**src/rtl/control_enable_pipeline.sv**
```systemverilog
// control_enable_pipeline
// Sequencer that gates the enable of every pipeline stage. A host issues
// RUN / STEP / STOP commands; when the execution stage reports a halt the
// controller keeps the pipeline enabled for CICLOS_DRAIN more cycles so the
// MEM and WB stages can retire, then parks in DONE until reset.
//
// Ports
//   i_clock          rising-edge clock
//   i_soft_reset     synchronous reset, active low
//   i_cmd_valid      command strobe (taken when o_cmd_ready is also high)
//   i_cmd            00 NOP, 01 RUN, 10 STEP, 11 STOP
//   i_halt_detected  halt flag from the execution stage output
//   o_enable_pipeline registered enable to all pipeline stages
//   o_cmd_ready      a command can be accepted this cycle
//   o_busy           high in RUN, STEP, DRAIN
//   o_done           halt fully drained; held until reset
//   o_cycle_count    saturating count of cycles with the enable high
//
// state | meaning
// IDLE  | pipeline frozen, waiting for RUN or STEP
// RUN   | free running; only STOP or a halt leaves
// STEP  | single enabled cycle, then back to IDLE
// DRAIN | halt seen, flushing MEM/WB for CICLOS_DRAIN cycles
// DONE  | program finished; only reset leaves

module control_enable_pipeline #(
    parameter int CANT_BITS_CONTADOR = 32,
    parameter int CANT_BITS_CMD      = 2,
    parameter int CICLOS_DRAIN       = 2
) (
    input  logic                          i_clock,
    input  logic                          i_soft_reset,
    input  logic                          i_cmd_valid,
    input  logic [CANT_BITS_CMD-1:0]      i_cmd,
    input  logic                          i_halt_detected,
    output logic                          o_enable_pipeline,
    output logic                          o_cmd_ready,
    output logic                          o_busy,
    output logic                          o_done,
    output logic [CANT_BITS_CONTADOR-1:0] o_cycle_count
);

    localparam int DRAIN_W = (CICLOS_DRAIN < 2) ? 1 : $clog2(CICLOS_DRAIN + 1);
    localparam logic [DRAIN_W-1:0]       DRAIN_LOAD = DRAIN_W'(CICLOS_DRAIN);
    localparam logic [CANT_BITS_CMD-1:0] CMD_RUN    = CANT_BITS_CMD'(1);
    localparam logic [CANT_BITS_CMD-1:0] CMD_STEP   = CANT_BITS_CMD'(2);
    localparam logic [CANT_BITS_CMD-1:0] CMD_STOP   = CANT_BITS_CMD'(3);

    typedef enum logic [2:0] {IDLE, RUN, STEP, DRAIN, DONE} state_t;

    state_t               state;
    logic [DRAIN_W-1:0]   drain_cnt;
    logic                 cmd_take;

    assign cmd_take = i_cmd_valid && o_cmd_ready;

    always_ff @(posedge i_clock) begin
        if (!i_soft_reset) begin
            state             <= IDLE;
            drain_cnt         <= '0;
            o_enable_pipeline <= 1'b0;
            o_cmd_ready       <= 1'b1;
            o_busy            <= 1'b0;
            o_done            <= 1'b0;
            o_cycle_count     <= '0;
        end else begin
            // Count the cycle that just ended with the enable high; stick at all-ones.
            if (o_enable_pipeline && (o_cycle_count != '1))
                o_cycle_count <= o_cycle_count + CANT_BITS_CONTADOR'(1);

            case (state)
                IDLE: begin
                    if (cmd_take && (i_cmd == CMD_RUN)) begin
                        state             <= RUN;
                        o_enable_pipeline <= 1'b1;
                        o_cmd_ready       <= 1'b1;
                        o_busy            <= 1'b1;
                    end else if (cmd_take && (i_cmd == CMD_STEP)) begin
                        state             <= STEP;
                        o_enable_pipeline <= 1'b1;
                        o_cmd_ready       <= 1'b0;
                        o_busy            <= 1'b1;
                    end
                end

                RUN, STEP: begin
                    // A halt outranks a STOP arriving in the same cycle.
                    if (i_halt_detected) begin
                        o_cmd_ready <= 1'b0;
                        if (CICLOS_DRAIN == 0) begin
                            state             <= DONE;
                            o_enable_pipeline <= 1'b0;
                            o_busy            <= 1'b0;
                            o_done            <= 1'b1;
                        end else begin
                            state             <= DRAIN;
                            drain_cnt         <= DRAIN_LOAD;
                            o_enable_pipeline <= 1'b1;
                            o_busy            <= 1'b1;
                        end
                    end else if ((state == STEP) ||
                                 (cmd_take && (i_cmd == CMD_STOP))) begin
                        state             <= IDLE;
                        o_enable_pipeline <= 1'b0;
                        o_cmd_ready       <= 1'b1;
                        o_busy            <= 1'b0;
                    end
                end

                DRAIN: begin
                    if (drain_cnt == DRAIN_W'(1)) begin
                        state             <= DONE;
                        drain_cnt         <= '0;
                        o_enable_pipeline <= 1'b0;
                        o_busy            <= 1'b0;
                        o_done            <= 1'b1;
                    end else begin
                        drain_cnt <= drain_cnt - DRAIN_W'(1);
                    end
                end

                DONE: begin
                end

                default: begin
                    state             <= IDLE;
                    drain_cnt         <= '0;
                    o_enable_pipeline <= 1'b0;
                    o_cmd_ready       <= 1'b1;
                    o_busy            <= 1'b0;
                    o_done            <= 1'b0;
                end
            endcase
        end
    end

endmodule

```
**config.mk**
```make
export PLATFORM = asap7
export DESIGN_NAME = control_enable_pipeline
export DESIGN_NICKNAME = d
export VERILOG_FILES = /design/src/rtl/control_enable_pipeline.sv
export SDC_FILE = /design/constraint.sdc
export NUM_CORES = 1
export LEC_CHECK = 0
export ABC_AREA = 1
export BUFFER_PORTS_ARGS = -buffer_cell BUFx3_ASAP7_75t_R
export CORE_MARGIN = 0.5
export CORE_UTILIZATION = 40
export CORNER = TC
export CTS_CLUSTER_DIAMETER = 20
export DETAILED_ROUTE_END_ITERATION = 8
export RECOVER_POWER = 25
export SLEW_MARGIN = 25
export SYNTH_ARGS = -nofsm -noshare
export SYNTH_HDL_FRONTEND = slang
export SYNTH_SLANG_ARGS = --single-unit
```
**constraint.sdc**
```tcl
# times in ps, capacitances in fF
create_clock -name i_clock -period 810 [get_ports i_clock]
set_clock_uncertainty 20 [all_clocks]
set_input_delay 81 -clock i_clock [delete_from_list [all_inputs] [get_ports i_clock]]
set_output_delay 81 -clock i_clock [all_outputs]
set_load 5 [all_outputs]
```
======== After elaboration in Yosys (flattened, before gate mapping) ========
Index checks and enable logic that the tools add are counted.
operators by class
  mux-type cells .......................... 22
  reductions and logical operators ........ 15
  eq/ne operators ......................... 13
  $add $sub $neg .......................... 2
  bitwise gates (word level) .............. 4
operators by type and width
  cell                   count
  $add 32x1->32 const B  1
  $ne 32x32->1 const B   1
  $mux 3                 5
  $pmux 3 s4             1
  $mux 1                 10
  $eq 3x2->1 const B     2
  $ne 3x3->1 const B     2
  $pmux 2 s3             1
  $reduce_or 2->1        3
  $logic_and 1x1->1      5
  $eq 2x1->1 const B     2
  $eq 2x2->1 const B     2
  $mux 2                 2
  $ne 2x2->1 const B     2
  $not 1->1              4
  $pmux 1 s4             1
  $reduce_and 2->1       2
  $reduce_and 4->1       1
  $reduce_or 4->1        1
  $eq 3x1->1 const B     1
  $eq 3x3->1 const B     1
  $logic_not 3->1        1
  $pmux 1 s3             1
  $reduce_and 3->1       1
  other kinds (3)        3
storage, ports and cells
  word-level logic and storage cells ...... 62
  register bits after elaboration ......... 40
  output and inout port bits .............. 36
  input port bits ......................... 6

======== Depth between registers and ports, before layout ========
Gate-level depths: netlist (run 1).
  depth in word-level cells ............... 6
  mapped depth ............................ 10
  depth with buffers taken out ............ 8

======== Worst setup path before layout (run 1) ========
No wires, ideal clock.
  path type ............................... reg-to-reg
  from .................................... register o_cycle_count[0]
  to ...................................... register o_cycle_count[30]
  data required time ...................... 768.5 ps
  arrival ................................. 284.5 ps
  library setup time ...................... 21.5 ps
  path buffers ............................ 1
  stages on the path, launching flop included .. 10
  period minus slack after synthesis ...... 326.0 ps
  setup slack ............................. 484.0 ps
  cell sequence ........................... DFFHQNx1 NOR2x2 NAND2x2 NOR2x2 NAND2x2 OAI21x1 INVx2 BUFx6f OAI21x1 AOI21x1
between the ends
  longest elaborated chain between the ends .. 2
  elaborated cells between the ends (all ways) .. 3
  classes of those cells .................. add/sub (1); eq/ne (1); reduce/logical (1)
ends and longest elaborated chain
  what                                                   line  RTL
  start: declaration                                     40    output logic [CANT_BITS_CONTADOR-1:0] o_cycle_count
  start signal: assignment                               69    o_cycle_count <= o_cycle_count + CANT_BITS_CONTADOR'(1);
  branches (longest 2 deep; another with $add 32x1->32)  -
Several ways; the timed one is not identified.
A chain may end at the register's enable or synchronous reset.

======== Worst setup path in the final report (run 1) ========
Ends and elaborated chain as after synthesis.

==> impl_metrics.prom, run 1 <==
# TYPE chip_impl_metric gauge
chip_impl_metric{name="initial_standard_cell_utilization_of_the_core",unit="%"} 40.9
chip_impl_metric{name="die_x",unit="um"} 11.2
chip_impl_metric{name="synthDominantCellAreaShare",unit="%"} 28.3
chip_impl_metric{name="routed_wire_length_per_instance",unit="um"} 1.50
chip_impl_metric{name="gr-total-overflow",unit=""} 0
chip_impl_metric{name="avgSynthCellArea",unit="um^2"} 0.115
chip_impl_metric{name="cts_max_path_buffers",unit=""} 2
chip_impl_metric{name="diodes",unit=""} 0
chip_impl_info{name="worst_r2r_startpoint",value="o_cycle_count[0]"} 1
chip_impl_metric{name="final-max-slew-violation-count",unit=""} 0
chip_impl_metric{name="remaining_drc_errors",unit=""} 0
chip_impl_metric{name="final_min_period_over_clock_period",unit="%"} 56.1
chip_impl_metric{name="nets",unit=""} 403
chip_impl_metric{name="antenna_violating_nets_post_route",unit=""} 0
chip_impl_metric{name="ys_types",unit=""} 26
chip_impl_metric{name="syn2layout_area_growth",unit="%"} 12.4
chip_impl_metric{name="vias_per_cell",unit=""} 5.87
chip_impl_metric{name="worstPathRequired",unit="ps"} 829
chip_impl_metric{name="worst_slew_margin_rel",unit="%"} 43.6
chip_impl_metric{name="placement.io_buffers",unit=""} 41
chip_impl_info{name="synth_top_cells_by_count",value="69 x NOR2x1, 58 x NAND2x1, 53 x INVx1"} 1
chip_impl_metric{name="worst_pin_slew",unit="ps"} 180
chip_impl_metric{name="syn-instance-count",unit=""} 360
chip_impl_metric{name="grt_first_pass_wirelength",unit="um"} 1190
chip_impl_metric{name="multi_input_comb_area",unit="um^2"} 25.8
chip_impl_metric{name="routed_wl",unit="um"} 708
chip_impl_metric{name="placement.cell_area",unit="um^2"} 45.7
chip_impl_metric{name="rrSetupSlack",unit="ps"} 355
chip_impl_metric{name="achievable-frequency",unit="MHz"} 2200
chip_impl_metric{name="async_flop_share",unit="%"} 0
chip_impl_metric{name="global_route.usage.total",unit="%"} 7.46
chip_impl_info{name="cp-end-kind",value="flop"} 1
chip_impl_info{name="synth.most_common_cell",value="NOR2x1"} 1
chip_impl_metric{name="m2_length",unit="um"} 316
chip_impl_info{name="crit_start_category",value="flop"} 1
chip_impl_info{name="synth_top_area_cell",value="DFFHQNx1"} 1
chip_impl_metric{name="final_period_minus_worst_setup_slack",unit="ps"} 455
chip_impl_metric{name="power.leakage",unit="nW"} 40.0
chip_impl_metric{name="yosysSeqAreaShare",unit="%"} 28.3
chip_impl_info{name="cts_tree",value="done"} 1
chip_impl_metric{name="synth.net_count",unit=""} 366
chip_impl_metric{name="rows",unit=""} 37
chip_impl_metric{name="cp_max_fo",unit=""} 47
chip_impl_metric{name="detailedRoute.firstIterationViolations",unit=""} 21
chip_impl_metric{name="clock_sinks",unit=""} 40
chip_impl_info{name="worstHoldEndpoint",value="o_cycle_count[31]"} 1
chip_impl_info{name="run_status",value="finished, final reports clean"} 1
chip_impl_info{name="regToRegEndpoint",value="o_cycle_count[30]"} 1
chip_impl_metric{name="seqCellArea",unit="um^2"} 11.7
chip_impl_metric{name="cts_hold_repair.buffers",unit=""} 0
chip_impl_info{name="timing.setup.critical_path_class",value="flop to flop"} 1
chip_impl_metric{name="ir_drop",unit="uV"} 1170
chip_impl_metric{name="clock_latency",unit="ps"} 55
chip_impl_info{name="yosys-top-cells-area",value="DFFHQNx1 28%, NOR2x1 15%, NAND2x1 12%"} 1
chip_impl_metric{name="worst_hold_path.num_cells",unit=""} 1
chip_impl_metric{name="hpwlAfterDp",unit="um"} 570
chip_impl_metric{name="clock_tree.htree_level_count",unit=""} 2
chip_impl_metric{name="die-area",unit="um^2"} 124
chip_impl_metric{name="gpl.final_weighted_congestion",unit=""} 0.538
chip_impl_info{name="class_of_the_worst_hold_path",value="flop to flop"} 1
chip_impl_metric{name="ctsResizeCount",unit=""} 0
chip_impl_metric{name="core-area",unit="um^2"} 101
chip_impl_metric{name="yosysWarningCount",unit=""} 1
chip_impl_metric{name="max-cap-violations",unit=""} 0
chip_impl_metric{name="vias_in_the_first_global_route",unit=""} 2707
chip_impl_metric{name="detailroute.wirelength.m3",unit="um"} 342
chip_impl_metric{name="final_cell_area",unit="um^2"} 46.4
chip_impl_info{name="synthFlopType",value="DFFHQNx1"} 1
chip_impl_metric{name="floorplan.die.height",unit="um"} 11.2
chip_impl_metric{name="finalHoldViolations",unit=""} 0
chip_impl_info{name="unrepaired_setup_endpoints_after_global_routing",value="no"} 1
chip_impl_info{name="hold_start",value="o_cycle_count[31]"} 1
chip_impl_metric{name="postCtsSetupRepairBufs",unit=""} 0
chip_impl_metric{name="syn-cell-area",unit="um^2"} 41.3
chip_impl_metric{name="via_count",unit=""} 2772
chip_impl_metric{name="powerDensity",unit="mW/mm^2"} 3860
chip_impl_metric{name="timing.critical_path.arrival",unit="ps"} 473
chip_impl_metric{name="boundaryPins",unit=""} 42
chip_impl_metric{name="dr.pass1.iters",unit=""} 2
chip_impl_metric{name="share_of_final_layout_standard_cells_stronger_than_drive_strength_1",unit="%"} 24.9
chip_impl_metric{name="final_setup_violation_count",unit=""} 0
chip_impl_metric{name="numCtsBuffers",unit=""} 5
chip_impl_metric{name="path_clk_slew",unit="ps"} 38
chip_impl_metric{name="m4RoutedLength",unit="um"} 32
chip_impl_metric{name="fillCellCount",unit=""} 590
chip_impl_metric{name="rr_worst_depth",unit=""} 9
chip_impl_metric{name="synth_seq_cells",unit=""} 40
chip_impl_info{name="clk_root_buffer_cell",value="BUFx2"} 1
chip_impl_metric{name="timing.setup.tns",unit="ps"} 0
chip_impl_metric{name="grt_max_degree",unit=""} 48
[cells by family after synthesis]
kind of cell    share of synthesized area [%]
xor+xnor                                 2.72
flops                                    28.3
compound gates                           21.0
buf+inv                                  9.19
simple gates                             38.8
[registers in the layout, summed over array words and instances, names as in the netlist]
signal and cells:
o_cycle_count 32, state 3, drain_cnt 2, o_busy 1, o_cmd_ready 1, o_done 1
[final cells by class]
class	count	share of cell area [%]
inverters	54	5.13
multi-input cells	254	55.7
clock buffers	8	1.92
repair buffers	42	7.48
well taps	74	4.65
flip-flops and latches	40	25.2
[layout by cell type (no fill, tap or decap)]
cell type,count
INVx2,1
BUFx3,28
NAND2x1,58
AOI211x1,1
DFFHQNx1,40
NOR2x2,4
OA21x2,22
AO21x1,2
INVx1,53
BUFx2,19
NOR3x1,2
AND3x1,8
OAI21x1,28
XOR2x2,7
NOR2x1,69
OR3x1,3
OR4x1,1
AND2x2,12
OR2x4,1
NAND3x1,8
BUFx10,2
AO32x1,1
AND4x1,2
NAND2x2,2
BUFx4f,1
AOI21x1,23
[power breakdown]
group,internal (mW),switching (mW)
Combinational,0.0215,0.0476
Clock,0.0188,0.0195
Sequential,0.0661,0.00540
Total,0.106,0.0725
[critical path: stages, from the launching register on]
cell and delay (ps):
DFFHQNx1 83, NOR2x2 33, NAND2x2 33, NOR2x2 29
NAND2x2 25, OAI21x1 11, BUFx3 63, INVx2 84
OAI21x1 26, AOI21x1 15
[stage by stage]
stage	hold slack, ps	setup slack, ps	cells	utilization (%)	total power [mW]
3_5_place_dp	40.5	368	464	45.3	0.144
2_1_floorplan	37.1	484	360	-	0.145
3_3_place_gp	39.2	373	464	45.3	0.144
6_report	38.9	355	472	46.0	0.179
5_1_grt	39.7	333	472	46.0	0.186
4_1_cts	39.6	357	472	46.2	0.181
[worst max-delay path by stage]
stage,from,endpoint,depth (start not counted)
2_1_floorplan,o_cycle_count[0],o_cycle_count[30],9
3_3_place_gp,o_cycle_count[0],o_cycle_count[27],9
3_5_place_dp,o_cycle_count[0],o_cycle_count[25],9
4_1_cts,o_cycle_count[0],o_cycle_count[30],9
5_1_grt,o_cycle_count[0],o_cycle_count[30],9
6_report,o_cycle_count[0],o_cycle_count[30],9
[per-layer routing]
layer / share of wire [%] / global-route usage [%]
M7: 0 / 0
M6: 0 / 0
M3: 48 / 14.9
M4: 4.5 / 2.19
M5: 2.3 / 1.73
M2: 45 / 17.4
Power figures use the tool's default switching activity.
==> run 2: changes to the inputs <==
--- a/config.mk
+++ b/config.mk
@@ -5,7 +5,7 @@
 export SDC_FILE = /design/constraint.sdc
 export NUM_CORES = 1
 export LEC_CHECK = 0
-export ABC_AREA = 1
+export ABC_AREA = 0
 export BUFFER_PORTS_ARGS = -buffer_cell BUFx3_ASAP7_75t_R
 export CORE_MARGIN = 0.5
 export CORE_UTILIZATION = 40
==> constraint.sdc (replaced) <==
# times in ps, capacitances in fF
create_clock -name i_clock -period 470 [get_ports i_clock]
set_clock_uncertainty 20 [all_clocks]
set_input_delay 47 -clock i_clock [delete_from_list [all_inputs] [get_ports i_clock]]
set_output_delay 47 -clock i_clock [all_outputs]
set_load 5 [all_outputs]
==> impl_metrics.prom, run 2 <==
# TYPE chip_impl_metric gauge
chip_impl_metric{name="power.leakage",unit="nW"} 33.4
chip_impl_metric{name="grt_max_degree",unit=""} 32
chip_impl_metric{name="max-cap-violations",unit=""} 0
chip_impl_metric{name="achievable-frequency",unit="MHz"} 2730
chip_impl_info{name="critPathSlowestCell",value="AND5x1"} 1
chip_impl_info{name="max_flop_register",value="o_cycle_count"} 1
chip_impl_info{name="yosys-top-cells-area",value="DFFHQNx1 36%, INVx1 6.1%, AND3x1 5.4%"} 1
chip_impl_metric{name="power.combinational.fraction",unit="%"} 31.2
chip_impl_info{name="most-common-layout-cells",value="45 x INVx1, 40 x DFFHQNx1, 26 x BUFx3"} 1
chip_impl_metric{name="die_x",unit="um"} 9.99
chip_impl_metric{name="hpwlAfterDp",unit="um"} 450
chip_impl_info{name="largestRegisters",value="o_cycle_count (32), state (3), drain_cnt (2)"} 1
chip_impl_metric{name="final_period_minus_worst_setup_slack",unit="ps"} 366
chip_impl_metric{name="synth_seq_cells",unit=""} 40
chip_impl_metric{name="power_frac_seq",unit="%"} 48.8
chip_impl_metric{name="detailedRoute.firstIterationViolations",unit=""} 26
chip_impl_metric{name="gpl.final_weighted_congestion",unit=""} 0.546
chip_impl_metric{name="die-area",unit="um^2"} 99.9
chip_impl_metric{name="switching_share",unit="%"} 34.6
chip_impl_info{name="timing.setup.critical_path_class",value="flop to flop"} 1
chip_impl_metric{name="finish.cell_count_without_fillers",unit=""} 363
chip_impl_info{name="cts_tree",value="done"} 1
chip_impl_metric{name="final-max-slew-violation-count",unit=""} 0
chip_impl_metric{name="vias_in_the_first_global_route",unit=""} 2296
chip_impl_info{name="class_of_the_worst_hold_path",value="input port to flop"} 1
chip_impl_metric{name="diodes",unit=""} 0
chip_impl_metric{name="path_clk_slew",unit="ps"} 37
chip_impl_metric{name="boundaryPins",unit=""} 42
chip_impl_metric{name="remaining_drc_errors",unit=""} 0
chip_impl_metric{name="cp_max_fo",unit=""} 13
chip_impl_metric{name="final_min_period_over_clock_period",unit="%"} 77.9
chip_impl_metric{name="dr.pass1.iters",unit=""} 4
chip_impl_metric{name="place.detailed.instances",unit=""} 356
chip_impl_metric{name="antenna_violating_nets_post_route",unit=""} 0
chip_impl_metric{name="powerDensity",unit="mW/mm^2"} 7260
chip_impl_metric{name="finalHoldWorstSlack",unit="ps"} 11.9
chip_impl_info{name="critical-path-top-cell-by-count",value="OR5x1"} 1
chip_impl_info{name="run_status",value="finished, final reports clean"} 1
chip_impl_metric{name="final_setup_violation_count",unit=""} 0
chip_impl_metric{name="clock_sinks",unit=""} 40
chip_impl_metric{name="timing.critical_path.arrival",unit="ps"} 389
chip_impl_metric{name="clock_latency",unit="ps"} 54
chip_impl_metric{name="routed_wl",unit="um"} 614
chip_impl_metric{name="finalHoldViolations",unit=""} 0
chip_impl_metric{name="ctsResizeCount",unit=""} 0
chip_impl_metric{name="cp.buffers_inverters",unit=""} 0
chip_impl_metric{name="ir_drop",unit="uV"} 2410
chip_impl_metric{name="gr-total-overflow",unit=""} 0
chip_impl_metric{name="numCtsBuffers",unit=""} 5
chip_impl_info{name="unrepaired_setup_endpoints_after_global_routing",value="no"} 1
chip_impl_metric{name="cts_hold_repair.buffers",unit=""} 0
chip_impl_metric{name="rows",unit=""} 33
chip_impl_metric{name="via_count",unit=""} 2489
chip_impl_metric{name="core-area",unit="um^2"} 79.4
chip_impl_metric{name="vias_per_cell",unit=""} 6.86
chip_impl_metric{name="yosysSeqAreaShare",unit="%"} 36.1
chip_impl_metric{name="cts_max_path_buffers",unit=""} 2
chip_impl_metric{name="initial_standard_cell_utilization_of_the_core",unit="%"} 40.8
chip_impl_metric{name="synth.net_count",unit=""} 268
chip_impl_metric{name="share_of_final_layout_standard_cells_stronger_than_drive_strength_1",unit="%"} 27.9
chip_impl_metric{name="power_report.internal_total",unit="mW"} 0.176
chip_impl_metric{name="nets",unit=""} 303
chip_impl_metric{name="async_flop_share",unit="%"} 0
chip_impl_metric{name="timing.setup.tns",unit="ps"} 0
chip_impl_metric{name="ys_types",unit=""} 33
chip_impl_metric{name="worst_pin_slew",unit="ps"} 113
chip_impl_info{name="cell_family_contributing_the_most_delay_on_the_critical_path",value="simple AND/OR/NAND/NOR gates"} 1
chip_impl_info{name="synth_top_area_cell",value="DFFHQNx1"} 1
chip_impl_metric{name="m2_length",unit="um"} 265
chip_impl_metric{name="rrSetupSlack",unit="ps"} 104
chip_impl_info{name="synthFlopType",value="DFFHQNx1"} 1
chip_impl_metric{name="grt_first_pass_wirelength",unit="um"} 1030
chip_impl_metric{name="syn2layout_area_growth",unit="%"} 15.0
chip_impl_metric{name="worst_path_largest_cell_delay",unit="ps"} 82
chip_impl_info{name="synth.most_common_cell",value="INVx1"} 1
chip_impl_info{name="cp-end-kind",value="flop"} 1
chip_impl_info{name="clk_root_buffer_cell",value="BUFx2"} 1
chip_impl_info{name="synth_top_cells_by_count",value="45 x INVx1, 40 x DFFHQNx1, 20 x AND3x1"} 1
chip_impl_metric{name="syn-instance-count",unit=""} 262
chip_impl_metric{name="postCtsSetupRepairBufs",unit=""} 0
chip_impl_metric{name="yosysWarningCount",unit=""} 1
chip_impl_metric{name="placement.io_buffers",unit=""} 41
chip_impl_metric{name="global_route.usage.total",unit="%"} 7.96
chip_impl_metric{name="worstPathRequired",unit="ps"} 492
chip_impl_metric{name="floorplan.die.height",unit="um"} 9.99
chip_impl_info{name="path_cells",value="OR5x1, NOR3x1, AND5x1, OR5x1, AND3x1"} 1
chip_impl_metric{name="routed_wire_length_per_instance",unit="um"} 1.69
chip_impl_metric{name="syn-cell-area",unit="um^2"} 32.4
chip_impl_metric{name="m4RoutedLength",unit="um"} 48
chip_impl_info{name="crit_start_category",value="flop"} 1
chip_impl_metric{name="clock_tree.htree_level_count",unit=""} 2
chip_impl_metric{name="p_switching",unit="mW"} 0.0935
chip_impl_metric{name="synthDominantCellAreaShare",unit="%"} 36.1
chip_impl_metric{name="largest_register_ff_count",unit=""} 32
chip_impl_metric{name="power.share.clock",unit="%"} 20.0
chip_impl_info{name="layout.cells.most_common",value="INVx1"} 1
chip_impl_metric{name="worst_slew_margin_rel",unit="%"} 64.7
chip_impl_metric{name="avgSynthCellArea",unit="um^2"} 0.123
chip_impl_metric{name="detailroute.wirelength.m3",unit="um"} 282
[run 2: changes by cell type after synthesis, moves of 7 or more]
cell	change
OAI21x1	-24
AND3x1	+12
OR5x1	+14
OR4x1	+15
NOR2x1	-60
OA21x2	-19
OA211x2	+7
INVx1	-8
AO21x1	+17
AOI21x1	-17
NAND2x1	-47
BUFx2	+8
[run 2: layout make-up]
cell class | instances | area, um^2
clock buffer | 7 | 0.642
fill | 447 | 42.2
inverter | 45 | 1.97
multi-input combinational | 163 | 17.6
sequential | 40 | 11.7
tap | 66 | 1.92
timing repair buffer | 42 | 3.44
[run 2: layer usage]
metal	up-vias	GRT usage [%]	part of all wire, %
M1	1001	-	-
M2	1320	19.8	43
M3	141	14.6	46
M4	27	1.98	7.8
M5	0	2.52	2.9
M6	0	0	0
M7	-	0	0
[run 2: power by group through the flow]
stage / logic, mW / clock network [mW] / registers (mW)
6_report: 0.0842 / 0.0541 / 0.132
5_1_grt: 0.0885 / 0.0575 / 0.133
4_1_cts: 0.0851 / 0.0547 / 0.132
3_5_place_dp: 0.0846 / 0 / 0.137
3_3_place_gp: 0.0852 / 0 / 0.136
2_1_floorplan: 0.0865 / 0 / 0.125
[run 2: path summary, 6_finish.rpt]
check                                       start           endpoint  cells past startpoint
worst max-delay path             o_cycle_count[0]  o_cycle_count[12]                      5
worst min-delay path                 i_soft_reset  o_cycle_count[21]                      2
worst max register to register   o_cycle_count[0]  o_cycle_count[12]                      5
worst min register to register  o_cycle_count[31]  o_cycle_count[31]                      1
[run 2: cells by family (layout without fill, tap and decap cells)]
kind of cell	count (synthesis)	in the layout	synth area share, %
simple gates	107	107	33.0
buf+inv	59	94	9.64
compound gates	51	51	18.9
flops	40	40	36.1
xor+xnor	4	4	1.98
fa+ha+maj	1	1	0.406
[run 2: stage by stage]
step / area (um^2) / setup WS [ps] / util (%) / power, mW
2_1_floorplan: 32.4 / 137 / - / 0.212
4_1_cts: 37.4 / 104 / 47.2 / 0.272
5_1_grt: 37.2 / 90.4 / 46.9 / 0.279
3_3_place_gp: 36.8 / 113 / 46.4 / 0.222
3_5_place_dp: 36.8 / 107 / 46.4 / 0.221
6_report: 37.2 / 104 / 46.9 / 0.270
